This design was run with modified .lib files in place of the original ASAP7 PDK's. Gate delays, capacitances and power were changed (see the excerpt below), so these are not the results of the original ASAP7. The PDK's .lef, .gds and wire RC files are unchanged.

--- src/rtl/register_writeback_unit.sv ---
`default_nettype none
// ============================================================================
//  Module   : register_writeback_unit
//  Purpose  : Merges ALU and load results into one register-file write per
//             cycle and tracks pending writes in a hazard scoreboard.
//  Revision : 1.0  initial release
// ============================================================================
module register_writeback_unit (
  input  logic        clk,
  input  logic        rst,
  input  logic        iss_valid,
  input  logic [3:0]  iss_rd,
  input  logic        alu_valid,
  input  logic [3:0]  alu_rd,
  input  logic [15:0] alu_data,
  input  logic        mem_valid,
  input  logic [3:0]  mem_rd,
  input  logic [15:0] mem_data,
  output logic        alu_full,
  output logic [1:0]  fifo_count,
  output logic [15:0] en,
  output logic [15:0] wb_data,
  output logic [15:0] busy,
  output logic        err
);

  localparam logic [1:0] c_FIFO_DEPTH = 2'd2;

  logic [3:0]  r_fifo_rd   [0:1];
  logic [15:0] r_fifo_data [0:1];
  logic [1:0]  r_count;
  logic [15:0] r_en;
  logic [15:0] r_wb_data;
  logic [15:0] r_busy;
  logic        r_err;

  logic        w_fifo_empty;
  logic        w_full;
  logic        w_sel_mem;
  logic        w_sel_fifo;
  logic        w_sel_alu;
  logic        w_sel_any;
  logic [3:0]  w_sel_rd;
  logic [15:0] w_sel_data;
  logic        w_pop;
  logic        w_push;
  logic        w_overflow;
  logic        w_wr_idx;
  logic [15:0] w_wr_mask;
  logic [15:0] w_iss_mask;
  logic [1:0]  w_count_next;

  assign w_fifo_empty = (r_count == 2'd0);
  assign w_full       = (r_count == c_FIFO_DEPTH);

  // Loads always win; the FIFO drains before any new ALU result may bypass it.
  assign w_sel_mem  = mem_valid;
  assign w_sel_fifo = !mem_valid && !w_fifo_empty;
  assign w_sel_alu  = !mem_valid && w_fifo_empty && alu_valid;
  assign w_sel_any  = w_sel_mem || w_sel_fifo || w_sel_alu;

  always_comb begin
    w_sel_rd   = alu_rd;
    w_sel_data = alu_data;
    if (w_sel_mem) begin
      w_sel_rd   = mem_rd;
      w_sel_data = mem_data;
    end else if (w_sel_fifo) begin
      w_sel_rd   = r_fifo_rd[0];
      w_sel_data = r_fifo_data[0];
    end
  end

  assign w_pop      = w_sel_fifo;
  assign w_overflow = alu_valid && w_full && !w_pop;
  assign w_push     = alu_valid && (mem_valid || !w_fifo_empty) && !w_overflow;

  // Slot that receives a pushed entry once the head has (possibly) shifted out.
  assign w_wr_idx = w_full || ((r_count == 2'd1) && !w_pop);

  assign w_wr_mask  = w_sel_any ? (16'd1 << w_sel_rd) : 16'd0;
  assign w_iss_mask = iss_valid ? (16'd1 << iss_rd)   : 16'd0;

  always_comb begin
    w_count_next = r_count;
    case ({w_push, w_pop})
      2'b10:   w_count_next = r_count + 2'd1;
      2'b01:   w_count_next = r_count - 2'd1;
      default: w_count_next = r_count;
    endcase
  end

  // Storage needs no reset: occupancy alone says which entries are live.
  always_ff @(posedge clk) begin
    if (w_pop) begin
      r_fifo_rd[0]   <= r_fifo_rd[1];
      r_fifo_data[0] <= r_fifo_data[1];
    end
    if (w_push) begin
      r_fifo_rd[w_wr_idx]   <= alu_rd;
      r_fifo_data[w_wr_idx] <= alu_data;
    end
  end

  always_ff @(posedge clk or negedge rst) begin
    if (!rst) begin
      r_count   <= 2'd0;
      r_en      <= 16'd0;
      r_wb_data <= 16'd0;
      r_busy    <= 16'd0;
      r_err     <= 1'b0;
    end else begin
      r_count <= w_count_next;
      r_en    <= w_wr_mask;
      if (w_sel_any) begin
        r_wb_data <= w_sel_data;
      end
      // Set is applied after clear so a same-edge reissue stays pending.
      r_busy <= (r_busy & ~w_wr_mask) | w_iss_mask;
      if (w_overflow) begin
        r_err <= 1'b1;
      end
    end
  end

  assign alu_full   = (r_count == c_FIFO_DEPTH);
  assign fifo_count = r_count;
  assign en         = r_en;
  assign wb_data    = r_wb_data;
  assign busy       = r_busy;
  assign err        = r_err;

endmodule
`default_nettype wire

--- config.mk ---
export PLATFORM = asap7
export DESIGN_NAME = register_writeback_unit
export DESIGN_NICKNAME = d
export VERILOG_FILES = /design/src/rtl/register_writeback_unit.sv
export SDC_FILE = /design/constraint.sdc
export NUM_CORES = 1
export LEC_CHECK = 0
export ABC_AREA = 0
export CAP_MARGIN = 20
export CORE_UTILIZATION = 60
export CORNER = TC
export DETAILED_ROUTE_END_ITERATION = 6
export DONT_BUFFER_PORTS = 1
export PLACE_DENSITY = 0.78
export REMOVE_ABC_BUFFERS = 1
export SYNTH_ARGS = -nofsm -noshare
export SYNTH_HDL_FRONTEND = slang
export SYNTH_SLANG_ARGS = --single-unit
export TC_NLDM_LIB_FILES = /design/modified/asap7sc7p5t_AO_RVT_TT_nldm_211120.lib /design/modified/asap7sc7p5t_INVBUF_RVT_TT_nldm_220122.lib /design/modified/asap7sc7p5t_OA_RVT_TT_nldm_211120.lib /design/modified/asap7sc7p5t_SIMPLE_RVT_TT_nldm_211120.lib /design/modified/asap7sc7p5t_SEQ_RVT_TT_nldm_220123.lib
--- constraint.sdc ---
# times in ps, capacitances in fF
create_clock -name clk -period 340 [get_ports clk]
set_input_delay 34 -clock clk [delete_from_list [all_inputs] [get_ports clk]]
set_output_delay 34 -clock clk [all_outputs]
set_load 2 [all_outputs]
--- asap7_excerpts/config.mk ---
# Some lines of asap7/config.mk
# The design's config.mk overrides what is set with ?=.
export DONT_USE_CELLS          = *x1p*_ASAP7* *xp*_ASAP7*
export DONT_USE_CELLS          += SDF* ICG*
export IO_PLACER_H             ?= M4
export IO_PLACER_V             ?= M5
export PLACE_DENSITY ?= 0.60
export MIN_ROUTING_LAYER       ?= M2
export MIN_CLK_ROUTING_LAYER   ?= M4
export MAX_ROUTING_LAYER       ?= M7
--- asap7_excerpts/tech.lef ---
# Some lines of asap7/lef/asap7_tech_1x_201209.lef
LAYER M2
  TYPE ROUTING ;
  DIRECTION HORIZONTAL ;
  WIDTH 0.018 ;
  PITCH 0.045 0.036 ;
END M2
LAYER M3
  TYPE ROUTING ;
  DIRECTION VERTICAL ;
  PITCH 0.036 ;
  WIDTH 0.018 ;
END M3
LAYER M4
  TYPE ROUTING ;
  DIRECTION HORIZONTAL ;
  PITCH 0.048 ;
  WIDTH 0.024 ;
END M4
LAYER M5
  TYPE ROUTING ;
  DIRECTION VERTICAL ;
  PITCH 0.048 ;
  WIDTH 0.024 ;
END M5
LAYER M6
  TYPE ROUTING ;
  DIRECTION HORIZONTAL ;
  PITCH 0.064 ;
  WIDTH 0.032 ;
END M6
LAYER M7
  TYPE ROUTING ;
  DIRECTION VERTICAL ;
  PITCH 0.064 ;
  WIDTH 0.032 ;
  TYPE ROUTING ;
  DIRECTION VERTICAL ;
END M7
# Some lines of asap7/lef/asap7sc7p5t_28_R_1x_220121a.lef
SITE asap7sc7p5t
  CLASS CORE ;
  SIZE 0.054 BY 0.270 ;
END asap7sc7p5t
--- asap7_excerpts/setRC.tcl ---
# Some lines of asap7/setRC.tcl
# kohm/um and fF/um, for estimates until the routed wires are extracted.
set_layer_rc -layer M2 -resistance 4.62311E-02 -capacitance 1.84542E-01
set_layer_rc -layer M3 -resistance 3.63251E-02 -capacitance 1.53955E-01
set_layer_rc -layer M4 -resistance 2.03083E-02 -capacitance 1.89434E-01
set_layer_rc -layer M5 -resistance 1.93005E-02 -capacitance 1.71593E-01
set_layer_rc -layer M6 -resistance 1.18619E-02 -capacitance 1.76146E-01
set_layer_rc -layer M7 -resistance 1.25311E-02 -capacitance 1.47030E-01
set_wire_rc -signal -resistance 3.23151E-02 -capacitance 1.73323E-01
set_wire_rc -clock -resistance 5.13971E-02 -capacitance 1.44549E-01
--- asap7_excerpts/modified/cells.lib ---
/* modified .lib: these are not the original PDK's values */
/* An excerpt, not the whole library; the values are the modified ones that the flow read. It holds,
   for a selection of cell families, the type with the most total area after synthesis of the first
   run. Some cells of the worst setup path after layout of the first run are included. Delay tables
   are given for some arcs of that path, cut to the rows and columns near its slews and loads. Where
   several tables fit an arc's edges, the slowest sets its delay; tables that set no delay on this
   path are left out. The other tables are samples, cut to their first index points. All files have
   the units and conditions of the first. Everything else is left out. */
/* /design/modified/asap7sc7p5t_AO_RVT_TT_nldm_211120.lib (modified) */
library (asap7sc7p5t_AO_RVT_TT_nldm_211120) {
  delay_model : table_lookup;
  capacitive_load_unit (1,ff);
  leakage_power_unit : "1pW";
  time_unit : "1ps";
  voltage_unit : "1V";
  nom_voltage : 0.7;
  lu_table_template (delay_template_7x7_x1) {
    variable_1 : input_net_transition;
    variable_2 : total_output_net_capacitance;
  }
  power_lut_template (power_template_7x7_x1) {
    variable_1 : input_transition_time;
    variable_2 : total_output_net_capacitance;
  }
  cell (AO221x1_ASAP7_75t_R) {
    area : 0.1458;
    leakage_power () {
      value : 62.6778;
    }
    pin (Y) {
      direction : output;
      function : "(A1 * A2) + (B1 * B2) + (C)";
      timing () {
        related_pin : "C";
        timing_sense : positive_unate;
        timing_type : combinational;
        when : "(A1 * !A2 * !B1 * !B2)";
        cell_rise (delay_template_7x7_x1) {
          index_1 ("20, 40");
          index_2 ("2.88, 5.76, 11.52, 23.04");
          values ( \
            "21.8213, 29.6538, 45.1502, 76.0492", \
            "25.7154, 33.5563, 49.0695, 79.968" \
          );
        }
      }
      internal_power () {
        related_pin : "C";
        when : "(!A1 * !A2 * !B1 * !B2)";
        rise_power (power_template_7x7_x1) {
          index_1 ("5, 10, 20");
          index_2 ("0.72, 1.44, 2.88");
          values ( \
            "0.125761, 0.130818, 0.135565", \
            "0.122739, 0.127579, 0.13266", \
            "0.116862, 0.120298, 0.124179" \
          );
        }
      }
    }
    pin (A1) {
      direction : input;
      capacitance : 0.580449;
    }
    pin (A2) {
      direction : input;
      capacitance : 0.538255;
    }
    pin (B1) {
      direction : input;
      capacitance : 0.636938;
    }
    pin (B2) {
      direction : input;
      capacitance : 0.596493;
    }
    pin (C) {
      direction : input;
      capacitance : 0.592439;
    }
  }
}
/* /design/modified/asap7sc7p5t_INVBUF_RVT_TT_nldm_220122.lib (modified) */
library (asap7sc7p5t_INVBUF_RVT_TT_nldm_211120) {
  lu_table_template (delay_template_7x7_x1) {
    variable_1 : input_net_transition;
    variable_2 : total_output_net_capacitance;
  }
  power_lut_template (power_template_7x7_x1) {
    variable_1 : input_transition_time;
    variable_2 : total_output_net_capacitance;
  }
  cell (BUFx2_ASAP7_75t_R) {
    area : 0.0729;
    pin (Y) {
      direction : output;
      function : "A";
      timing () {
        related_pin : "A";
        timing_sense : positive_unate;
        timing_type : combinational;
        cell_rise (delay_template_7x7_x1) {
          index_1 ("10, 20");
          index_2 ("1.44, 2.88");
          values ( \
            "16.855, 19.7787", \
            "19.7649, 22.7083" \
          );
        }
      }
    }
    pin (A) {
      direction : input;
      capacitance : 0.657163;
    }
  }
  cell (BUFx6f_ASAP7_75t_R) {
    area : 0.1458;
    leakage_power () {
      value : 302.861;
    }
    pin (Y) {
      direction : output;
      function : "A";
    }
    pin (A) {
      direction : input;
      capacitance : 1.47953;
    }
  }
  cell (INVx1_ASAP7_75t_R) {
    area : 0.04374;
    leakage_power () {
      value : 28.6489;
    }
    pin (Y) {
      direction : output;
      function : "!A";
      timing () {
        related_pin : "A";
        timing_sense : negative_unate;
        timing_type : combinational;
        cell_rise (delay_template_7x7_x1) {
          index_1 ("5, 10");
          index_2 ("0.72, 1.44");
          values ( \
            "6.14736, 8.75871", \
            "7.74243, 10.3382" \
          );
        }
      }
      internal_power () {
        related_pin : "A";
        rise_power (power_template_7x7_x1) {
          index_1 ("5, 10");
          index_2 ("0.72, 1.44, 2.88");
          values ( \
            "0.0972608, 0.0998056, 0.101525", \
            "0.0929896, 0.0953904, 0.0961256" \
          );
        }
      }
    }
    pin (A) {
      direction : input;
      capacitance : 0.706718;
    }
  }
}
/* /design/modified/asap7sc7p5t_OA_RVT_TT_nldm_211120.lib (modified) */
library (asap7sc7p5t_OA_RVT_TT_nldm_211120) {
  lu_table_template (delay_template_7x7_x1) {
    variable_1 : input_net_transition;
    variable_2 : total_output_net_capacitance;
  }
  cell (OA21x2_ASAP7_75t_R) {
    area : 0.10206;
    leakage_power () {
      value : 167.153;
    }
    pin (Y) {
      direction : output;
      function : "(A1 * B) + (A2 * B)";
      timing () {
        related_pin : "A1";
        timing_sense : positive_unate;
        timing_type : combinational;
        cell_rise (delay_template_7x7_x1) {
          index_1 ("5, 10, 20");
          index_2 ("1.44, 2.88, 5.76");
          values ( \
            "23.1384, 27.184, 34.2057", \
            "24.8068, 28.8496, 35.8626", \
            "28.4381, 32.4195, 39.4449" \
          );
        }
      }
    }
    pin (A1) {
      direction : input;
      capacitance : 0.721089;
    }
    pin (A2) {
      direction : input;
      capacitance : 0.760358;
    }
    pin (B) {
      direction : input;
      capacitance : 0.74445;
    }
  }
}
/* /design/modified/asap7sc7p5t_SIMPLE_RVT_TT_nldm_211120.lib (modified) */
library (asap7sc7p5t_SIMPLE_RVT_TT_nldm_211120) {
  lu_table_template (delay_template_7x7_x1) {
    variable_1 : input_net_transition;
    variable_2 : total_output_net_capacitance;
  }
  cell (AND3x1_ASAP7_75t_R) {
    area : 0.08748;
    leakage_power () {
      value : 71.5396;
    }
    pin (Y) {
      direction : output;
      function : "(A * B * C)";
      timing () {
        related_pin : "C";
        timing_sense : positive_unate;
        timing_type : combinational;
        cell_rise (delay_template_7x7_x1) {
          index_1 ("5, 10, 20");
          index_2 ("1.44, 2.88");
          values ( \
            "25.1568, 31.1731", \
            "26.0648, 32.0737", \
            "27.6845, 33.6788" \
          );
        }
      }
    }
    pin (A) {
      direction : input;
      capacitance : 0.560267;
    }
    pin (B) {
      direction : input;
      capacitance : 0.525364;
    }
    pin (C) {
      direction : input;
      capacitance : 0.524675;
    }
  }
  cell (NAND2x1_ASAP7_75t_R) {
    area : 0.08748;
    leakage_power () {
      value : 59.3031;
    }
    pin (Y) {
      direction : output;
      function : "(!A) + (!B)";
      timing () {
        related_pin : "A";
        timing_sense : negative_unate;
        timing_type : combinational;
        cell_rise (delay_template_7x7_x1) {
          index_1 ("5, 10, 20");
          index_2 ("1.44, 2.88, 5.76");
          values ( \
            "7.87137, 11.2825, 18.0449", \
            "8.94086, 12.3406, 19.1079", \
            "11.0652, 14.507, 21.274" \
          );
        }
      }
    }
    pin (A) {
      direction : input;
      capacitance : 1.33675;
    }
    pin (B) {
      direction : input;
      capacitance : 1.33695;
    }
  }
  cell (NOR2x1_ASAP7_75t_R) {
    area : 0.08748;
    leakage_power () {
      value : 81.2422;
    }
    pin (Y) {
      direction : output;
      function : "(!A * !B)";
      timing () {
        related_pin : "A";
        timing_sense : negative_unate;
        timing_type : combinational;
        cell_rise (delay_template_7x7_x1) {
          index_1 ("5, 10, 20");
          index_2 ("0.72, 1.44, 2.88");
          values ( \
            "8.45149, 11.0064, 16.0395", \
            "9.82071, 12.3957, 17.455", \
            "11.9946, 14.86, 19.9464" \
          );
        }
      }
    }
    pin (A) {
      direction : input;
      capacitance : 1.1816;
    }
    pin (B) {
      direction : input;
      capacitance : 1.20027;
    }
  }
  cell (OR3x1_ASAP7_75t_R) {
    area : 0.08748;
    leakage_power () {
      value : 83.9685;
    }
    pin (Y) {
      direction : output;
      function : "(A) + (B) + (C)";
    }
    pin (A) {
      direction : input;
      capacitance : 0.680235;
    }
    pin (B) {
      direction : input;
      capacitance : 0.636021;
    }
    pin (C) {
      direction : input;
      capacitance : 0.63635;
    }
  }
  cell (OR4x1_ASAP7_75t_R) {
    area : 0.10206;
    pin (Y) {
      direction : output;
      function : "(A) + (B) + (C) + (D)";
      timing () {
        related_pin : "A";
        timing_sense : positive_unate;
        timing_type : combinational;
        cell_rise (delay_template_7x7_x1) {
          index_1 ("40, 80, 160");
          index_2 ("1.44, 2.88, 5.76");
          values ( \
            "21.3214, 26.3715, 36.1261", \
            "25.661, 30.6728, 40.4998", \
            "31.0457, 36.1071, 45.8589" \
          );
        }
      }
    }
    pin (A) {
      direction : input;
      capacitance : 0.685601;
    }
    pin (B) {
      direction : input;
      capacitance : 0.634633;
    }
    pin (C) {
      direction : input;
      capacitance : 0.629944;
    }
    pin (D) {
      direction : input;
      capacitance : 0.652317;
    }
  }
  cell (TIEHIx1_ASAP7_75t_R) {
    area : 0.04374;
    leakage_power () {
      value : 0.464721;
    }
    pin (H) {
      direction : output;
      function : "1";
    }
  }
  cell (XNOR2x2_ASAP7_75t_R) {
    area : 0.16038;
    leakage_power () {
      value : 144.288;
    }
    pin (Y) {
      direction : output;
      function : "(A * B) + (!A * !B)";
      timing () {
        related_pin : "A";
        timing_sense : positive_unate;
        timing_type : combinational;
        when : "B";
        cell_rise (delay_template_7x7_x1) {
          index_1 ("5, 10");
          index_2 ("1.44, 2.88");
          values ( \
            "21.6738, 25.3315", \
            "22.8165, 26.4738" \
          );
        }
      }
    }
    pin (A) {
      direction : input;
      capacitance : 1.34226;
    }
    pin (B) {
      direction : input;
      capacitance : 1.29768;
    }
  }
}
/* /design/modified/asap7sc7p5t_SEQ_RVT_TT_nldm_220123.lib (modified) */
library (asap7sc7p5t_SEQ_RVT_TT_nldm_220123) {
  lu_table_template (delay_template_7x7) {
    variable_1 : input_net_transition;
    variable_2 : total_output_net_capacitance;
  }
  power_lut_template (passive_power_template_7x1) {
    variable_1 : input_transition_time;
  }
  cell (DFFASRHQNx1_ASAP7_75t_R) {
    area : 0.37908;
    leakage_power () {
      value : 245.272;
    }
    pin (QN) {
      direction : output;
      function : "IQN";
      timing () {
        related_pin : "CLK";
        timing_sense : non_unate;
        timing_type : rising_edge;
        cell_fall (delay_template_7x7) {
          index_1 ("20, 40");
          index_2 ("2.88, 5.76, 11.52");
          values ( \
            "66.5217, 78.8787, 98.7703", \
            "71.736, 84.0966, 104.002" \
          );
        }
      }
    }
    pin (CLK) {
      direction : input;
      capacitance : 0.486044;
      internal_power () {
        when : "(!D * !RESETN * !SETN * !QN)";
        rise_power (passive_power_template_7x1) {
          index_1 ("5, 10, 20");
          values ( \
            "0.213611, 0.211286, 0.207382" \
          );
        }
      }
    }
    pin (D) {
      direction : input;
      capacitance : 0.589763;
    }
    pin (RESETN) {
      direction : input;
      capacitance : 0.776779;
    }
    pin (SETN) {
      direction : input;
      capacitance : 1.13342;
    }
    ff (IQN,IQNN) {
      clear : "!SETN";
      clocked_on : "CLK";
      next_state : "!D";
      preset : "!RESETN";
    }
  }
}
The following results are with the modified .lib, not the original.
---- Word-level counts from Yosys, hierarchy flattened ----
Memories as Yosys holds them, arrays and structs flattened.
Index checks and enable logic that the tools add are counted.
word-level totals
  register bits ........................... 51
  RAM bits ................................ 40
  input bits .............................. 49
  output and inout bits ................... 52
  logic and storage cells ................. 47
  memories ................................ 2
operators by class
  add/sub/neg operators ................... 2
  equality and inequality tests ........... 4
  shift operators ......................... 2
  mux-type cells .......................... 11
  bitwise logic cells ..................... 3
  reductions and logical operators ........ 18
memories
  name         words  width  rd ports  clocked after memory_dff  write ports  RTL line  RTL
  r_fifo_data  2      16     2         0                         2            30        logic [15:0] r_fifo_data [0:1];
  r_fifo_rd    2      4      2         0                         2            29        logic [3:0] r_fifo_rd [0:1];
operators by type and width
  cell                    number
  $mux W16                4
  $shl A1 B4 Y16 const A  2
  $and A16 B16 Y16        1
  $not A16 Y16            1
  $or A16 B16 Y16         1
  $logic_and A1 B1 Y1     8
  $mux W4                 2
  $eq A2 B1 Y1 const B    2
  $eq A2 B2 Y1 const B    2
  $logic_not A1 Y1        4
  $logic_or A1 B1 Y1      4
  $mux W1                 4
  $pmux W2 S2             1
  $add A2 B1 Y2 const B   1
  $logic_not A2 Y1        1
  $reduce_bool A2 Y1      1
  $sub A2 B1 Y2 const B   1

---- Depth between registers and ports, before layout ----
Gate-level depths: netlist of the first run.
  depth in word-level cells ............... 10
  mapped depth ............................ 8
  depth with buffers taken out ............ 5

---- Least setup slack after synthesis of the first run ----
OpenSTA, ideal clock, no wires.
  path type ............................... flip-flop to flip-flop
  start ................................... reg r_count[0], in the netlist fifo_count[0]
  end ..................................... reg r_busy[0], in the netlist busy[0]
  setup time .............................. 26.2 ps
  arrival time ............................ 223.8 ps
  data required time ...................... 313.8 ps
  setup slack ............................. 90.0 ps
  stages on the path, launching flop included .. 7
  clock period less this slack ............ 250.0 ps
  path through ............................ DFFASRHQNx1 -> INVx2 -> OR4x2 -> OA21x2 -> AND4x1 -> BUFx6f -> OAI21x1
on the way
  longest elaborated chain between the ends .. 10
RTL lines
  what                    RTL line  RTL
  from (decl)             31        logic [1:0] r_count;
  from (signal assigned)  113       r_count <= w_count_next;
  $logic_not A2 Y1 (*)    53        assign w_fifo_empty = (r_count == 2'd0);
  $logic_not A1 Y1        58        assign w_sel_fifo = !mem_valid && !w_fifo_empty;
  $logic_and A1 B1 Y1     58
  $mux W4                 68        end else if (w_sel_fifo) begin
  $mux W4                 65        if (w_sel_mem) begin
  $shl A1 B4 Y16          81        assign w_wr_mask = w_sel_any ? (16'd1 << w_sel_rd) : 16'd0;
  $mux W16 (*)            81
  via w_wr_mask[0]        49        logic [15:0] w_wr_mask;
  $not A16 Y16 (*)        119       r_busy <= (r_busy & ~w_wr_mask) | w_iss_mask;
  $and A16 B16 Y16 (*)    119
  $or A16 B16 Y16 (*)     119
  to (signal assigned)    119
  to (decl)               34        logic [15:0] r_busy;
The timed path passes the listed nets; every way through them passes the cells marked *.
A chain may end at the register's enable or synchronous reset.

---- Worst setup path in the final report of the first run ----
  start ................................... reg r_count[1], in the netlist fifo_count[1]
  end ..................................... reg r_busy[5], in the netlist busy[5]
on the way
  longest elaborated chain between the ends .. 10
RTL lines
  what                  RTL line
  $logic_not A2 Y1 (*)  53
  $logic_not A1 Y1      58
  $logic_and A1 B1 Y1   58
  $mux W4               68
  $mux W4               65
  $shl A1 B4 Y16        81
  $mux W16 (*)          81
  $not A16 Y16 (*)      119
  $and A16 B16 Y16 (*)  119
  $or A16 B16 Y16 (*)   119
Mark *: on every way between the ends. The rest lies on a longest branch, timed or not.

---- Cells and area after synthesis of the first run, for the excerpt's cell types ----
instances and area
  cell              number  area of all instances (µm²)
  DFFASRHQNx1       51      19.333
  INVx1             102     4.461
  AO221x1           21      3.062
  NAND2x1           28      2.449
  OA21x2            23      2.347
  AND3x1            26      2.274
  BUFx6f            13      1.895
  BUFx2             23      1.677
  OR3x1             11      0.962
  OR4x1             4       0.408
  NOR2x1            3       0.262
  XNOR2x2           1       0.160
  TIEHIx1           1       0.044
  other types (23)  154     24.684
  total             461     64.021

---- Cell delays on the worst setup path of the routed design of the first run ----
Extracted parasitics: loads include the wires, and delays are computed at the effective capacitance, not at the whole load.
launch
  path type ............................... flip-flop to flip-flop
  launch clock arrival .................... 62.9 ps
arc by arc
  cell         timing arc  edges       wire delay to the input (ps)  input slew (ps)  fanout  output load (fF)  cell delay (ps)  arrival at the output (ps)
  DFFASRHQNx1  CLK->QN     rise->fall  0.0                           38.2             9       8.20              91.9             154.8
  BUFx3        A->Y        fall->fall  0.3                           69.0             6       6.21              36.7             191.8
  NAND2x1      A->Y        fall->rise  0.5                           18.7             4       2.73              13.8             206.1
  AND3x1       C->Y        rise->rise  0.3                           18.9             2       1.84              29.1             235.5
  AO221x1      C->Y        rise->rise  0.1                           21.2             12      9.18              38.2             273.8
  OR4x1        A->Y        rise->rise  1.7                           61.5             2       1.68              24.4             299.9
  AO32x1       B1->Y       rise->rise  0.1                           16.2             1       0.94              18.7             318.7
  BUFx2        A->Y        rise->rise  0.1                           10.7             1       0.67              15.5             334.2
at the end point
  arrival time ............................ 334.3 ps
  data required time ...................... 389.1 ps
  setup slack ............................. 54.8 ps

The following results are with the modified .lib, not the original.
==> impl_metrics.xml, run 1 <==
<?xml version="1.0" encoding="UTF-8"?>
<metrics>
  <group name="timing">
    <metric name="report.final.slew_viol_count" unit="">0</metric>
    <metric name="fin_crit_sh" unit="%">83.87</metric>
    <metric name="fin_worst_skew" unit="ps">7.411</metric>
    <metric name="hold_violations" unit="">0</metric>
    <metric name="tightestPinTransition" unit="ps">211.2</metric>
    <metric name="post-route-worst-setup-slack" unit="ps">54.84</metric>
    <metric name="maxClockFrequency" unit="MHz">3507</metric>
    <metric name="rsz0062_at_grt" unit="">no</metric>
    <metric name="post-route-min-period" unit="ps">285.2</metric>
    <metric name="maxSlewHeadroom" unit="%">33.99</metric>
    <metric name="timing.final.setup_violations" unit="">0</metric>
  </group>
  <group name="worst_setup_path">
    <metric name="worst_r2r_endpoint" unit="">busy[5]$_DFF_PN0_</metric>
    <metric name="crit_chain" unit="">BUFx3, NAND2x1, AND3x1, AO221x1, OR4x1, AO32x1, BUFx2</metric>
    <metric name="timing.critical_path.to_type" unit="">flip-flop</metric>
    <metric name="worstPathMaxFanout" unit="">12</metric>
    <metric name="cp_data_required_time" unit="ps">389</metric>
    <metric name="largest_stage_delay_on_the_critical_path" unit="ps">92</metric>
    <metric name="critPathSlowestCell" unit="">DFFASRHQNx1_ASAP7_75t_R</metric>
    <metric name="rr_startpoint" unit="">fifo_count[1]$_DFFE_PN0P_</metric>
    <metric name="reg2reg_depth" unit="">7</metric>
    <metric name="critPathLaunchType" unit="">flip-flop</metric>
    <metric name="worst_path_dominant_cell_family" unit="">flip-flops</metric>
    <metric name="worst-r2r-setup-slack" unit="ps">55</metric>
    <metric name="worst-setup-path-type" unit="">flip-flop to flip-flop</metric>
    <metric name="critPathArrivalTime" unit="ps">334</metric>
    <metric name="cp_num_buf_inv" unit="">2</metric>
  </group>
  <group name="floorplanning">
    <metric name="core-area" unit="sq um">102.5</metric>
    <metric name="die_area" unit="sq um">152.0</metric>
    <metric name="initial_utilization" unit="%">62.46</metric>
    <metric name="die_w" unit="um">12.33</metric>
    <metric name="design.portCount" unit="">101</metric>
    <metric name="fp-row-count" unit="">37</metric>
    <metric name="chipHeight" unit="um">12.33</metric>
  </group>
  <group name="worst_hold_path">
    <metric name="worstHoldStart" unit="">mem_valid</metric>
    <metric name="min_path_type" unit="">input pin to flip-flop</metric>
    <metric name="hold_worst_path_end" unit="">en[11]$_DFF_PN0_</metric>
    <metric name="holdPathStages" unit="">2</metric>
  </group>
  <group name="logic_synthesis">
    <metric name="ys_dominant_reg_cell" unit="">DFFASRHQNx1_ASAP7_75t_R</metric>
    <metric name="synth-seq-cells" unit="">91</metric>
    <metric name="synth-seq-area-share" unit="%">48.42</metric>
    <metric name="ys_top_cells_by_count" unit="">INVx1_ASAP7_75t_R (102), DFFASRHQNx1_ASAP7_75t_R (51), DFFHQNx1_ASAP7_75t_R (40)</metric>
    <metric name="synthDominantAreaCellType" unit="">DFFASRHQNx1_ASAP7_75t_R</metric>
    <metric name="synth_top_area_share" unit="%">30.20</metric>
    <metric name="synth-warning-count" unit="">1</metric>
    <metric name="synth.distinct_cells" unit="">36</metric>
    <metric name="synthCells" unit="">461</metric>
    <metric name="syn_area_per_cell" unit="sq um">0.1389</metric>
    <metric name="synth_area_leaders" unit="">DFFASRHQNx1_ASAP7_75t_R (30%), DFFHQNx1_ASAP7_75t_R (18%), INVx1_ASAP7_75t_R (7.0%), AO221x1_ASAP7_75t_R (4.8%), AO222x2_ASAP7_75t_R (4.4%)</metric>
    <metric name="synthMostInstantiatedCell" unit="">INVx1_ASAP7_75t_R</metric>
    <metric name="async_flop_share" unit="%">56.04</metric>
    <metric name="synthesis.area" unit="sq um">64.02</metric>
  </group>
  <group name="place">
    <metric name="hpwlAfterDp" unit="um">875</metric>
    <metric name="number_of_input_and_output_port_buffers_inserted" unit="">0</metric>
    <metric name="place.gp.congestion" unit="">0.5643</metric>
    <metric name="placement.setup.worst_slack" unit="ps">72.60</metric>
  </group>
  <group name="detailed_routing">
    <metric name="wl_m4" unit="um">195</metric>
    <metric name="wl" unit="um">1390</metric>
    <metric name="residual_drc" unit="">0</metric>
    <metric name="route.antenna.remaining_nets" unit="">0</metric>
    <metric name="routed_via_density" unit="">7.083</metric>
    <metric name="vias" unit="">4852</metric>
    <metric name="routedWlPerCell" unit="um">2.029</metric>
    <metric name="wl_m2" unit="um">432</metric>
    <metric name="drt_first_pass_iters" unit="">4</metric>
    <metric name="drt_iter0_markers" unit="">147</metric>
    <metric name="detailroute.wirelength.m3" unit="um">683</metric>
  </group>
  <group name="clocking">
    <metric name="clock-root-buffer" unit="">BUFx2_ASAP7_75t_R</metric>
    <metric name="cts_buffers" unit="">9</metric>
    <metric name="clkSinkCount" unit="">91</metric>
    <metric name="tritoncts" unit="">built</metric>
    <metric name="cts.htree.levels" unit="">3</metric>
    <metric name="insertion_delay" unit="ps">64</metric>
    <metric name="clkSlewWorstSetupHoldPaths" unit="ps">41</metric>
    <metric name="max_clock_buf_depth" unit="">2</metric>
    <metric name="post-cts-setup-buffer-count" unit="">0</metric>
  </group>
  <group name="final_layout">
    <metric name="antenna-diode-count" unit="">0</metric>
    <metric name="area_growth" unit="%">17.24</metric>
    <metric name="drive_above_1_share" unit="%">35.68</metric>
    <metric name="finish.net_count" unit="">655</metric>
  </group>
  <group name="power">
    <metric name="maximum_resistive_drop_on_vdd" unit="mV">5.242</metric>
    <metric name="power" unit="mW">1.064</metric>
    <metric name="p_leak" unit="nW">38.01</metric>
    <metric name="pwr_density_cell" unit="mW/mm^2">14170</metric>
  </group>
  <group name="global_route">
    <metric name="wire_length_of_the_first_global_routing_pass" unit="um">2169</metric>
    <metric name="largest_net_degree_at_the_start_of_global_routing" unit="">52</metric>
    <metric name="grt.total_usage" unit="%">11.20</metric>
    <metric name="first_global_vias" unit="">4655</metric>
    <metric name="overflow" unit="">0</metric>
  </group>
  <group name="job">
    <metric name="maxCapViolations" unit="">0</metric>
  </group>
  <group name="status">
    <metric name="run_status" unit="">complete, no violations</metric>
  </group>
</metrics>
## metal layers
layer | track usage (%) | vias to the layer above | part of all wire (%)
M7 | 0 | - | 0
M6 | 0 | 0 | 0
M5 | 4.593 | 0 | 5.6
M4 | 3.438 | 83 | 14
M3 | 22.92 | 433 | 49
M2 | 24.23 | 2561 | 31
M1 | - | 1775 | -
## power by group
part / switching (mW) / internal [mW] / total [mW] / leakage (nW)
Sequential: 0.0757 / 0.374 / 0.449 / 14.9
Clock: 0.111 / 0.0488 / 0.160 / 1.16
Combinational: 0.237 / 0.218 / 0.454 / 21.9
Total: 0.424 / 0.640 / 1.06 / 38.0
## layout make-up
class,instances,area (sq um)
Fill cell,489,27.44
Tap cell,74,2.158
Clock inverter,3,0.2041
Inverter,105,4.680
Timing Repair Buffer,125,9.258
Multi-Input combinational cell,223,24.29
Sequential cell,91,31.00
Tie cell,51,2.231
Clock buffer,13,1.239
## worst max path at each step
stage | from | endpoint | slack, ps | cells after the start
after detailed placement | fifo_count[1]$_DFFE_PN0P_ | en[14]$_DFF_PN0_ | 73 | 5
after global routing | fifo_count[1]$_DFFE_PN0P_ | busy[7]$_DFF_PN0_ | 49 | 7
after floorplan | fifo_count[0]$_DFFE_PN0P_ | r_fifo_data[1][0]$_DFFE_PP_ | -12 | 4
after CTS | fifo_count[1]$_DFFE_PN0P_ | busy[7]$_DFF_PN0_ | 59 | 7
final | fifo_count[1]$_DFFE_PN0P_ | busy[5]$_DFF_PN0_ | 55 | 7
after global placement | fifo_count[1]$_DFFE_PN0P_ | en[14]$_DFF_PN0_ | 76 | 5
## per-stage QoR
| stage | hold slack, ps | setup TNS (ps) | utilization (%) | area [sq um] | instances |
|---|---|---|---|---|---|
| 5_1_grt | 0.2398 | 0 | 73.23 | 75.06 | 685 |
| 3_3_place_gp | 15.48 | 0 | 63.36 | 64.94 | 550 |
| 4_1_cts | -2.184 | 0 | 72.87 | 74.69 | 680 |
| 2_1_floorplan | 14.53 | -230.2 | - | 62.20 | 470 |
| 6_report | 4.855 | 0 | 73.23 | 75.06 | 685 |
| 3_5_place_dp | 15.50 | 0 | 63.36 | 64.94 | 550 |
## cells by family after synthesis
group,after synthesis,share of synthesized area [%]
AO/OA/AOI/OAI,105,20.77
XOR/XNOR,1,0.2505
flip-flops,91,48.42
buffers and inverters,146,13.57
AND/OR/NAND/NOR,117,16.92
other,1,0.06832
## timing repair
| item | 4_1_cts | 5_1_grt |
|---|---|---|
| hold endpoints to repair | 138 | 6 |
| gates resized for setup | 0 | 0 |
| setup endpoints to repair | 0 | 0 |
| hold buffers | 114 | 5 |
## registers in the layout, indices dropped and copies added, names as in the netlist
| name | count |
|---|---|
| wb_data | 16 |
| r_fifo_data | 32 |
| en | 16 |
| r_fifo_rd | 8 |
| fifo_count | 2 |
| err | 1 |
| busy | 16 |
## cells in the final DEF, fill, tap and decap left out, drive strengths merged, types with 2 or more instances in the layout
| cell | n |
|---|---|
| BUF | 138 |
| INV | 108 |
| DFFASRHQN | 51 |
| TIEHI | 51 |
| DFFHQN | 40 |
| NAND2 | 28 |
| AND3 | 28 |
| AND2 | 24 |
| OA21 | 23 |
| AO221 | 22 |
| AO21 | 21 |
| AO222 | 16 |
| AND4 | 14 |
| OR3 | 12 |
| OAI22 | 8 |
| OAI21 | 5 |
| OR4 | 5 |
| AO32 | 4 |
| NOR2 | 3 |
| AOI21 | 3 |
| AOI221 | 2 |
| OR2 | 2 |
(Power assumes the default switching activity.)
==> inputs of run 2 (changes only) <==
ABC_AREA = 1   (was 0)
CORE_UTILIZATION = 57   (was 60)
clock period = 230 ps   (was 340 ps; I/O delays follow)
The following results are with the modified .lib, not the original.
==> run 2 against run 1 <==
Net effect: the flow now finishes with violations (negative hold slack, negative setup slack); first-iteration DRC count decreased by 27%; hold slack got worse by 6.9 ps; clock-buffer cell count decreased by 2; clock skew decreased by 2.3 ps; global-route usage decreased by 0.35 points; maximum frequency increased by 23%; clock power increased by 96%; final cell count increased by 15%; synthesized cell count increased by 6.9%; critical path depth increased by 2; die area increased by 7.3%; final area increased by 14%.
==> impl_metrics.xml, run 2 <==
<?xml version="1.0" encoding="UTF-8"?>
<metrics>
  <group name="status">
    <metric name="run_status" unit="">finished, violations left</metric>
    <metric name="violations" unit="">negative hold slack, negative setup slack</metric>
  </group>
  <group name="worst_setup_path">
    <metric name="reg2reg_depth" unit="">9</metric>
    <metric name="critPathLaunchType" unit="">flip-flop</metric>
    <metric name="worst-setup-path-type" unit="">flip-flop to flip-flop</metric>
    <metric name="critPathCapture" unit="">busy[3]$_DFF_PN0_</metric>
    <metric name="worst_r2r_endpoint" unit="">busy[3]$_DFF_PN0_</metric>
    <metric name="timing.critical_path.to_type" unit="">flip-flop</metric>
    <metric name="cp_data_required_time" unit="ps">274</metric>
    <metric name="setup.worst_path.start" unit="">fifo_count[0]$_DFFE_PN0P_</metric>
    <metric name="worstPathMaxFanout" unit="">8</metric>
    <metric name="critPathArrivalTime" unit="ps">275</metric>
    <metric name="rr_startpoint" unit="">fifo_count[0]$_DFFE_PN0P_</metric>
    <metric name="worst-r2r-setup-slack" unit="ps">-0.9</metric>
  </group>
  <group name="final_layout">
    <metric name="top_register" unit="">r_fifo_data</metric>
    <metric name="area_growth" unit="%">28.96</metric>
    <metric name="multi_input_comb_area" unit="sq um">27.45</metric>
    <metric name="mostFrequentLayoutCell" unit="">BUFx2_ASAP7_75t_R</metric>
    <metric name="seq_area" unit="sq um">31.00</metric>
    <metric name="largest_register_ff_count" unit="">32</metric>
    <metric name="layoutNonFillerInstCount" unit="">789</metric>
    <metric name="finish.net_count" unit="">755</metric>
    <metric name="drive_above_1_share" unit="%">30.38</metric>
    <metric name="commonest_cells_after_routing_fill_and_taps_aside" unit="">BUFx2_ASAP7_75t_R (130), INVx1_ASAP7_75t_R (125), NAND2x1_ASAP7_75t_R (68)</metric>
    <metric name="antenna-diode-count" unit="">0</metric>
    <metric name="filler_cell_count" unit="">501</metric>
    <metric name="stdcell_area" unit="sq um">85.31</metric>
  </group>
  <group name="clocking">
    <metric name="clkSinkCount" unit="">91</metric>
    <metric name="tritoncts" unit="">built</metric>
    <metric name="max_clock_buf_depth" unit="">2</metric>
    <metric name="clkSlewWorstSetupHoldPaths" unit="ps">28</metric>
    <metric name="cts_buffers" unit="">9</metric>
    <metric name="clock-root-buffer" unit="">BUFx4_ASAP7_75t_R</metric>
    <metric name="cts.htree.levels" unit="">3</metric>
    <metric name="insertion_delay" unit="ps">60</metric>
  </group>
  <group name="timing">
    <metric name="maxSlewHeadroom" unit="%">27.49</metric>
    <metric name="rsz0062_at_grt" unit="">yes</metric>
    <metric name="tightestPinTransition" unit="ps">232.0</metric>
    <metric name="post-route-worst-setup-slack" unit="ps">-0.9308</metric>
    <metric name="worst_hold_slack" unit="ps">-2.064</metric>
    <metric name="report.final.slew_viol_count" unit="">0</metric>
    <metric name="maxClockFrequency" unit="MHz">4330</metric>
    <metric name="fin_worst_skew" unit="ps">5.132</metric>
    <metric name="post-route-min-period" unit="ps">230.9</metric>
    <metric name="timing.final.setup_violations" unit="">2</metric>
    <metric name="fin_crit_sh" unit="%">100.4</metric>
    <metric name="hold_violations" unit="">8</metric>
  </group>
  <group name="detailed_routing">
    <metric name="drt_first_pass_iters" unit="">4</metric>
    <metric name="wl" unit="um">1449</metric>
    <metric name="vias" unit="">5040</metric>
    <metric name="routedWlPerCell" unit="um">1.837</metric>
    <metric name="residual_drc" unit="">0</metric>
    <metric name="routed_via_density" unit="">6.388</metric>
    <metric name="drt_iter0_markers" unit="">108</metric>
    <metric name="route.antenna.remaining_nets" unit="">0</metric>
  </group>
  <group name="logic_synthesis">
    <metric name="synth-seq-cells" unit="">91</metric>
    <metric name="synthDominantAreaCellType" unit="">DFFASRHQNx1_ASAP7_75t_R</metric>
    <metric name="ys_dominant_reg_cell" unit="">DFFASRHQNx1_ASAP7_75t_R</metric>
    <metric name="syn_area_per_cell" unit="sq um">0.1342</metric>
    <metric name="synth-seq-area-share" unit="%">46.86</metric>
    <metric name="synthCells" unit="">493</metric>
    <metric name="synth_area_leaders" unit="">DFFASRHQNx1_ASAP7_75t_R (29%), DFFHQNx1_ASAP7_75t_R (18%), AOI22x1_ASAP7_75t_R (11%), NAND2x1_ASAP7_75t_R (9.4%), INVx1_ASAP7_75t_R (8.3%)</metric>
    <metric name="synth_top_area_share" unit="%">29.23</metric>
    <metric name="synthMostInstantiatedCell" unit="">INVx1_ASAP7_75t_R</metric>
    <metric name="async_flop_share" unit="%">56.04</metric>
    <metric name="synthesis.area" unit="sq um">66.15</metric>
    <metric name="ys_top_cells_by_count" unit="">INVx1_ASAP7_75t_R (126), NAND2x1_ASAP7_75t_R (71), DFFASRHQNx1_ASAP7_75t_R (51)</metric>
    <metric name="synth.distinct_cells" unit="">29</metric>
    <metric name="synth-warning-count" unit="">1</metric>
  </group>
  <group name="place">
    <metric name="place.gp.congestion" unit="">0.5453</metric>
    <metric name="placed_cells" unit="">625</metric>
    <metric name="hpwlAfterDp" unit="um">940.2</metric>
    <metric name="number_of_input_and_output_port_buffers_inserted" unit="">0</metric>
    <metric name="dpl-instance-area" unit="sq um">71.24</metric>
  </group>
  <group name="global_route">
    <metric name="first_global_vias" unit="">4863</metric>
    <metric name="overflow" unit="">0</metric>
    <metric name="wire_length_of_the_first_global_routing_pass" unit="um">2293</metric>
    <metric name="largest_net_degree_at_the_start_of_global_routing" unit="">52</metric>
    <metric name="grt.total_usage" unit="%">10.85</metric>
  </group>
  <group name="floorplanning">
    <metric name="core-area" unit="sq um">113.2</metric>
    <metric name="fp-row-count" unit="">39</metric>
    <metric name="design.portCount" unit="">101</metric>
    <metric name="chipHeight" unit="um">12.77</metric>
    <metric name="initial_utilization" unit="%">58.46</metric>
    <metric name="die_area" unit="sq um">163.1</metric>
    <metric name="die_w" unit="um">12.77</metric>
  </group>
  <group name="worst_hold_path">
    <metric name="min_path_type" unit="">input pin to async pin</metric>
  </group>
  <group name="job">
    <metric name="maxCapViolations" unit="">0</metric>
  </group>
  <group name="power">
    <metric name="maximum_resistive_drop_on_vdd" unit="mV">11.06</metric>
    <metric name="pwr_density_cell" unit="mW/mm^2">25340</metric>
    <metric name="p_leak" unit="nW">45.30</metric>
  </group>
</metrics>
run 2: what timing repair did:
action / 4_1_cts / 5_1_grt
cloned: 0 / 2
endpoints found under the hold margin: 141 / 2
setup buffers: 2 / 15
gates resized for setup: 5 / 11
setup endpoints to repair: 20 / 63
hold buffers: 127 / 2
pin swaps: 1 / 5
run 2: cell families (layout without fill, tap and decap cells):
logic type                Yosys count  after routing  share of synthesized area, %
buffers and inverters             154            322                         12.01
and+or+nand+nor                   129            129                         19.13
AOI/OAI and AO/OA                 117            117                         21.69
DFF                                91             91                         46.86
other                               1             51                       0.06612
xor gates and xnor gates            1              1                        0.2425
run 2: how the worst min path moves through the flow:
stage,endpoint,slack (ps),from,depth (start not counted)
detailed placement,en[14]$_DFF_PN0_,5,rst,0
finish,en[13]$_DFF_PN0_,-2,rst,1
floorplan,busy[0]$_DFF_PN0_,4,rst,0
global placement,en[14]$_DFF_PN0_,5,rst,0
CTS,en[12]$_DFF_PN0_,0.2,mem_valid,6
global route,wb_data[2]$_DFFE_PN0P_,0.8,mem_data[2],5
run 2: through the flow:
| step | util [%] | TNS, ps | power (mW) | worst slack (ps) |
|---|---|---|---|---|
| finish | 75.39 | -1.784 | 2.161 | -0.9308 |
| global route | 75.39 | -97.80 | 2.240 | -9.005 |
| CTS | 73.50 | 0 | 2.105 | 1.713 |
| detailed placement | 62.96 | -3.456 | 1.720 | -3.456 |
| global placement | 62.96 | 0 | 1.702 | 0.7123 |
| floorplan | - | -6297 | 1.562 | -120.7 |
run 2: layout make-up:
type / count / share of cell area [%]
Clock inverter: 5 / 0.4956
Inverter: 132 / 6.956
Multi-Input combinational cell: 247 / 32.18
Tie cell: 51 / 2.615
Timing Repair Buffer: 174 / 16.65
Clock buffer: 11 / 2.102
Sequential cell: 91 / 36.34
Tap cell: 78 / 2.666
run 2: where the power goes:
| group | switching [mW] | internal [mW] | leakage, nW |
|---|---|---|---|
| clock network | 0.181 | 0.133 | 2.13 |
| registers | 0.111 | 0.609 | 14.9 |
| logic | 0.724 | 0.404 | 28.3 |
run 2: critical path: stages (launching register included):
cell                     delay (ps)
DFFASRHQNx1_ASAP7_75t_R          63
BUFx3_ASAP7_75t_R                25
NAND2x2_ASAP7_75t_R               8
NOR2x2_ASAP7_75t_R               24
NAND2x1_ASAP7_75t_R              25
NAND2x2_ASAP7_75t_R              15
NAND2x1_ASAP7_75t_R              11
NOR2x1_ASAP7_75t_R               15
NAND2x1_ASAP7_75t_R              12
AO21x1_ASAP7_75t_R               13
run 2: per-layer routing:
metal | vias up | track usage [%] | wire length [um]
M3 | 346 | 23.58 | 752
M5 | 0 | 3.336 | 49
M6 | 0 | 0 | 0
M7 | - | 0 | 0
M2 | 2696 | 22.49 | 472
M4 | 63 | 3.522 | 175
M1 | 1935 | - | -
==> inputs of run 3 (changes only) <==
ABC_AREA = default   (was 1)
The following results are with the modified .lib, not the original.
==> run 3 against run 2 <==
Net effect: the run still ends with negative hold slack, negative setup slack unresolved; hold slack worse by 27 ps; sequential power is 8.5% lower; clock-buffer cell count is 3 higher; power is 27% lower; utilization is 2.6 points lower; flip-flop and latch count stayed put; critical path type unchanged; critical endpoint is now busy[6]$_DFF_PN0_; highest routed layer unchanged.
==> impl_metrics.xml, run 3 (synthesis results as in run 1) <==
<?xml version="1.0" encoding="UTF-8"?>
<metrics>
  <group name="timing">
    <metric name="post-route-worst-setup-slack" unit="ps">-16.28</metric>
    <metric name="rsz0062_at_grt" unit="">yes</metric>
    <metric name="post-route-min-period" unit="ps">246.3</metric>
    <metric name="fin_worst_skew" unit="ps">7.412</metric>
    <metric name="fin_crit_sh" unit="%">107.1</metric>
    <metric name="maxSlewHeadroom" unit="%">32.92</metric>
    <metric name="timing.final.setup_violations" unit="">50</metric>
    <metric name="tightestPinTransition" unit="ps">214.6</metric>
    <metric name="report.final.slew_viol_count" unit="">0</metric>
    <metric name="worst_hold_slack" unit="ps">-28.90</metric>
    <metric name="hold_violations" unit="">29</metric>
    <metric name="maxClockFrequency" unit="MHz">4060</metric>
    <metric name="setup-tns-final" unit="ps">-400.1</metric>
  </group>
  <group name="worst_setup_path">
    <metric name="largest_stage_delay_on_the_critical_path" unit="ps">69</metric>
    <metric name="worstPathMaxFanout" unit="">6</metric>
    <metric name="worst-setup-path-type" unit="">flip-flop to flip-flop</metric>
    <metric name="timing.critical_path.to_type" unit="">flip-flop</metric>
    <metric name="critPathLaunchType" unit="">flip-flop</metric>
    <metric name="cp_num_buf_inv" unit="">1</metric>
    <metric name="cp_data_required_time" unit="ps">273</metric>
    <metric name="critPathArrivalTime" unit="ps">289</metric>
    <metric name="worst_path_dominant_cell_family" unit="">simple AND/OR/NAND/NOR gates</metric>
    <metric name="worst-r2r-setup-slack" unit="ps">-16</metric>
    <metric name="critPathSlowestCell" unit="">DFFASRHQNx1_ASAP7_75t_R</metric>
    <metric name="crit_chain" unit="">BUFx3, AND3x4, OR3x2, AND3x2, AND4x1, OAI22x1</metric>
  </group>
  <group name="floorplanning">
    <metric name="design.portCount" unit="">101</metric>
    <metric name="chipHeight" unit="um">12.60</metric>
    <metric name="core-area" unit="sq um">108.0</metric>
    <metric name="initial_utilization" unit="%">59.26</metric>
    <metric name="die_w" unit="um">12.60</metric>
    <metric name="die_area" unit="sq um">158.7</metric>
    <metric name="fp-row-count" unit="">38</metric>
  </group>
  <group name="final_layout">
    <metric name="drive_above_1_share" unit="%">39.16</metric>
    <metric name="area_growth" unit="%">22.91</metric>
    <metric name="finish.net_count" unit="">685</metric>
    <metric name="commonest_cells_after_routing_fill_and_taps_aside" unit="">BUFx2_ASAP7_75t_R (141), INVx1_ASAP7_75t_R (102), DFFASRHQNx1_ASAP7_75t_R (51), TIEHIx1_ASAP7_75t_R (51), DFFHQNx1_ASAP7_75t_R (40)</metric>
    <metric name="largest_register_ff_count" unit="">32</metric>
    <metric name="mostFrequentLayoutCell" unit="">BUFx2_ASAP7_75t_R</metric>
    <metric name="antenna-diode-count" unit="">0</metric>
    <metric name="top_register" unit="">r_fifo_data</metric>
  </group>
  <group name="power">
    <metric name="comb_power_share" unit="%">41.6</metric>
    <metric name="share_seq_of_total_power" unit="%">42.0</metric>
    <metric name="power_frac_clock" unit="%">16.4</metric>
    <metric name="pwr_density_cell" unit="mW/mm^2">19950</metric>
    <metric name="intPower" unit="uW">956.4</metric>
    <metric name="power" unit="mW">1.570</metric>
    <metric name="p_leak" unit="nW">42.44</metric>
    <metric name="p_sw" unit="uW">613.6</metric>
    <metric name="maximum_resistive_drop_on_vdd" unit="mV">8.852</metric>
    <metric name="switching_share" unit="%">39.08</metric>
  </group>
  <group name="detailed_routing">
    <metric name="top_layer" unit="">M5</metric>
    <metric name="route.antenna.remaining_nets" unit="">0</metric>
    <metric name="vias" unit="">4909</metric>
    <metric name="drt_first_pass_iters" unit="">4</metric>
    <metric name="routed_via_density" unit="">6.847</metric>
    <metric name="drt_iter0_markers" unit="">169</metric>
    <metric name="wl_m2" unit="um">482</metric>
    <metric name="wl" unit="um">1409</metric>
    <metric name="detailroute.wirelength.m3" unit="um">670</metric>
    <metric name="residual_drc" unit="">0</metric>
    <metric name="routedWlPerCell" unit="um">1.965</metric>
    <metric name="wl_m4" unit="um">177</metric>
  </group>
  <group name="status">
    <metric name="violations" unit="">negative hold slack, negative setup slack</metric>
    <metric name="run_status" unit="">finished, violations left</metric>
  </group>
  <group name="place">
    <metric name="place.gp.congestion" unit="">0.5483</metric>
    <metric name="hpwlAfterDp" unit="um">904.2</metric>
    <metric name="number_of_input_and_output_port_buffers_inserted" unit="">0</metric>
    <metric name="placement.setup.worst_slack" unit="ps">-5.993</metric>
  </group>
  <group name="global_route">
    <metric name="overflow" unit="">0</metric>
    <metric name="largest_net_degree_at_the_start_of_global_routing" unit="">52</metric>
    <metric name="first_global_vias" unit="">4631</metric>
    <metric name="wire_length_of_the_first_global_routing_pass" unit="um">2196</metric>
    <metric name="grt.total_usage" unit="%">10.49</metric>
  </group>
  <group name="clocking">
    <metric name="cts.htree.levels" unit="">3</metric>
    <metric name="tritoncts" unit="">built</metric>
    <metric name="insertion_delay" unit="ps">64</metric>
    <metric name="clock-root-buffer" unit="">BUFx2_ASAP7_75t_R</metric>
    <metric name="clkSlewWorstSetupHoldPaths" unit="ps">40</metric>
    <metric name="max_clock_buf_depth" unit="">2</metric>
    <metric name="cts_buffers" unit="">9</metric>
    <metric name="clkSinkCount" unit="">91</metric>
  </group>
  <group name="job">
    <metric name="maxCapViolations" unit="">0</metric>
  </group>
  <group name="worst_hold_path">
    <metric name="min_path_type" unit="">input pin to flip-flop</metric>
  </group>
</metrics>
run 3: worst register-to-register path: cells and delay by family, from the launching register on:
family	cells	stage delay [ps]
compound gates	1	19
buf+inv	1	30
flops	1	69
simple gates	4	108
run 3: path summary, 6_finish.rpt:
check,from,to,depth (start not counted)
max,fifo_count[0]$_DFFE_PN0P_,busy[6]$_DFF_PN0_,6
min,mem_valid,wb_data[6]$_DFFE_PN0P_,2
max reg2reg,fifo_count[0]$_DFFE_PN0P_,busy[6]$_DFF_PN0_,6
min reg2reg,busy[0]$_DFF_PN0_,busy[0]$_DFF_PN0_,1
max in group asynchronous,rst,wb_data[15]$_DFFE_PN0P_,2
min in group asynchronous,rst,fifo_count[1]$_DFFE_PN0P_,2
run 3: stage by stage:
stage | cell area, sq um | util, % | std cells
2_1_floorplan | 62.20 | - | 470
3_3_place_gp | 66.66 | 61.70 | 567
3_5_place_dp | 66.66 | 61.70 | 567
4_1_cts | 76.94 | 71.21 | 697
5_1_grt | 78.69 | 72.83 | 717
6_report | 78.69 | 72.83 | 717
run 3: layout make-up:
type,count,area (sq um)
Timing Repair Buffer,155,12.32
Multi-Input combinational cell,223,24.57
Clock buffer,14,1.516
Clock inverter,2,0.1604
Sequential cell,91,31.00
Fill cell,510,29.35
Inverter,105,4.680
Tap cell,76,2.216
Tie cell,51,2.231
run 3: what timing repair did:
action                     in CTS  in global routing
setup endpoints to repair      60                 84
setup buffers                   4                  0
hold endpoints to repair      142                 53
pin swaps                       4                  5
gates cloned                    0                  2
resized for setup               6                  8
hold buffers                  110                 18
run 3: power groups by stage:
stage	registers (mW)	clock network (mW)	logic (mW)
global placement	0.672	0	0.575
floorplan	0.669	0	0.503
detailed placement	0.674	0	0.585
finish	0.659	0.258	0.653
CTS	0.659	0.260	0.639
global route	0.670	0.272	0.683
run 3: routing by layer:
metal | vias up | GRT usage, %
M2 | 2590 | 22.74
M4 | 77 | 3.994
M5 | 0 | 4.351
M6 | 0 | 0
M1 | 1835 | -
M3 | 407 | 20.68
M7 | - | 0
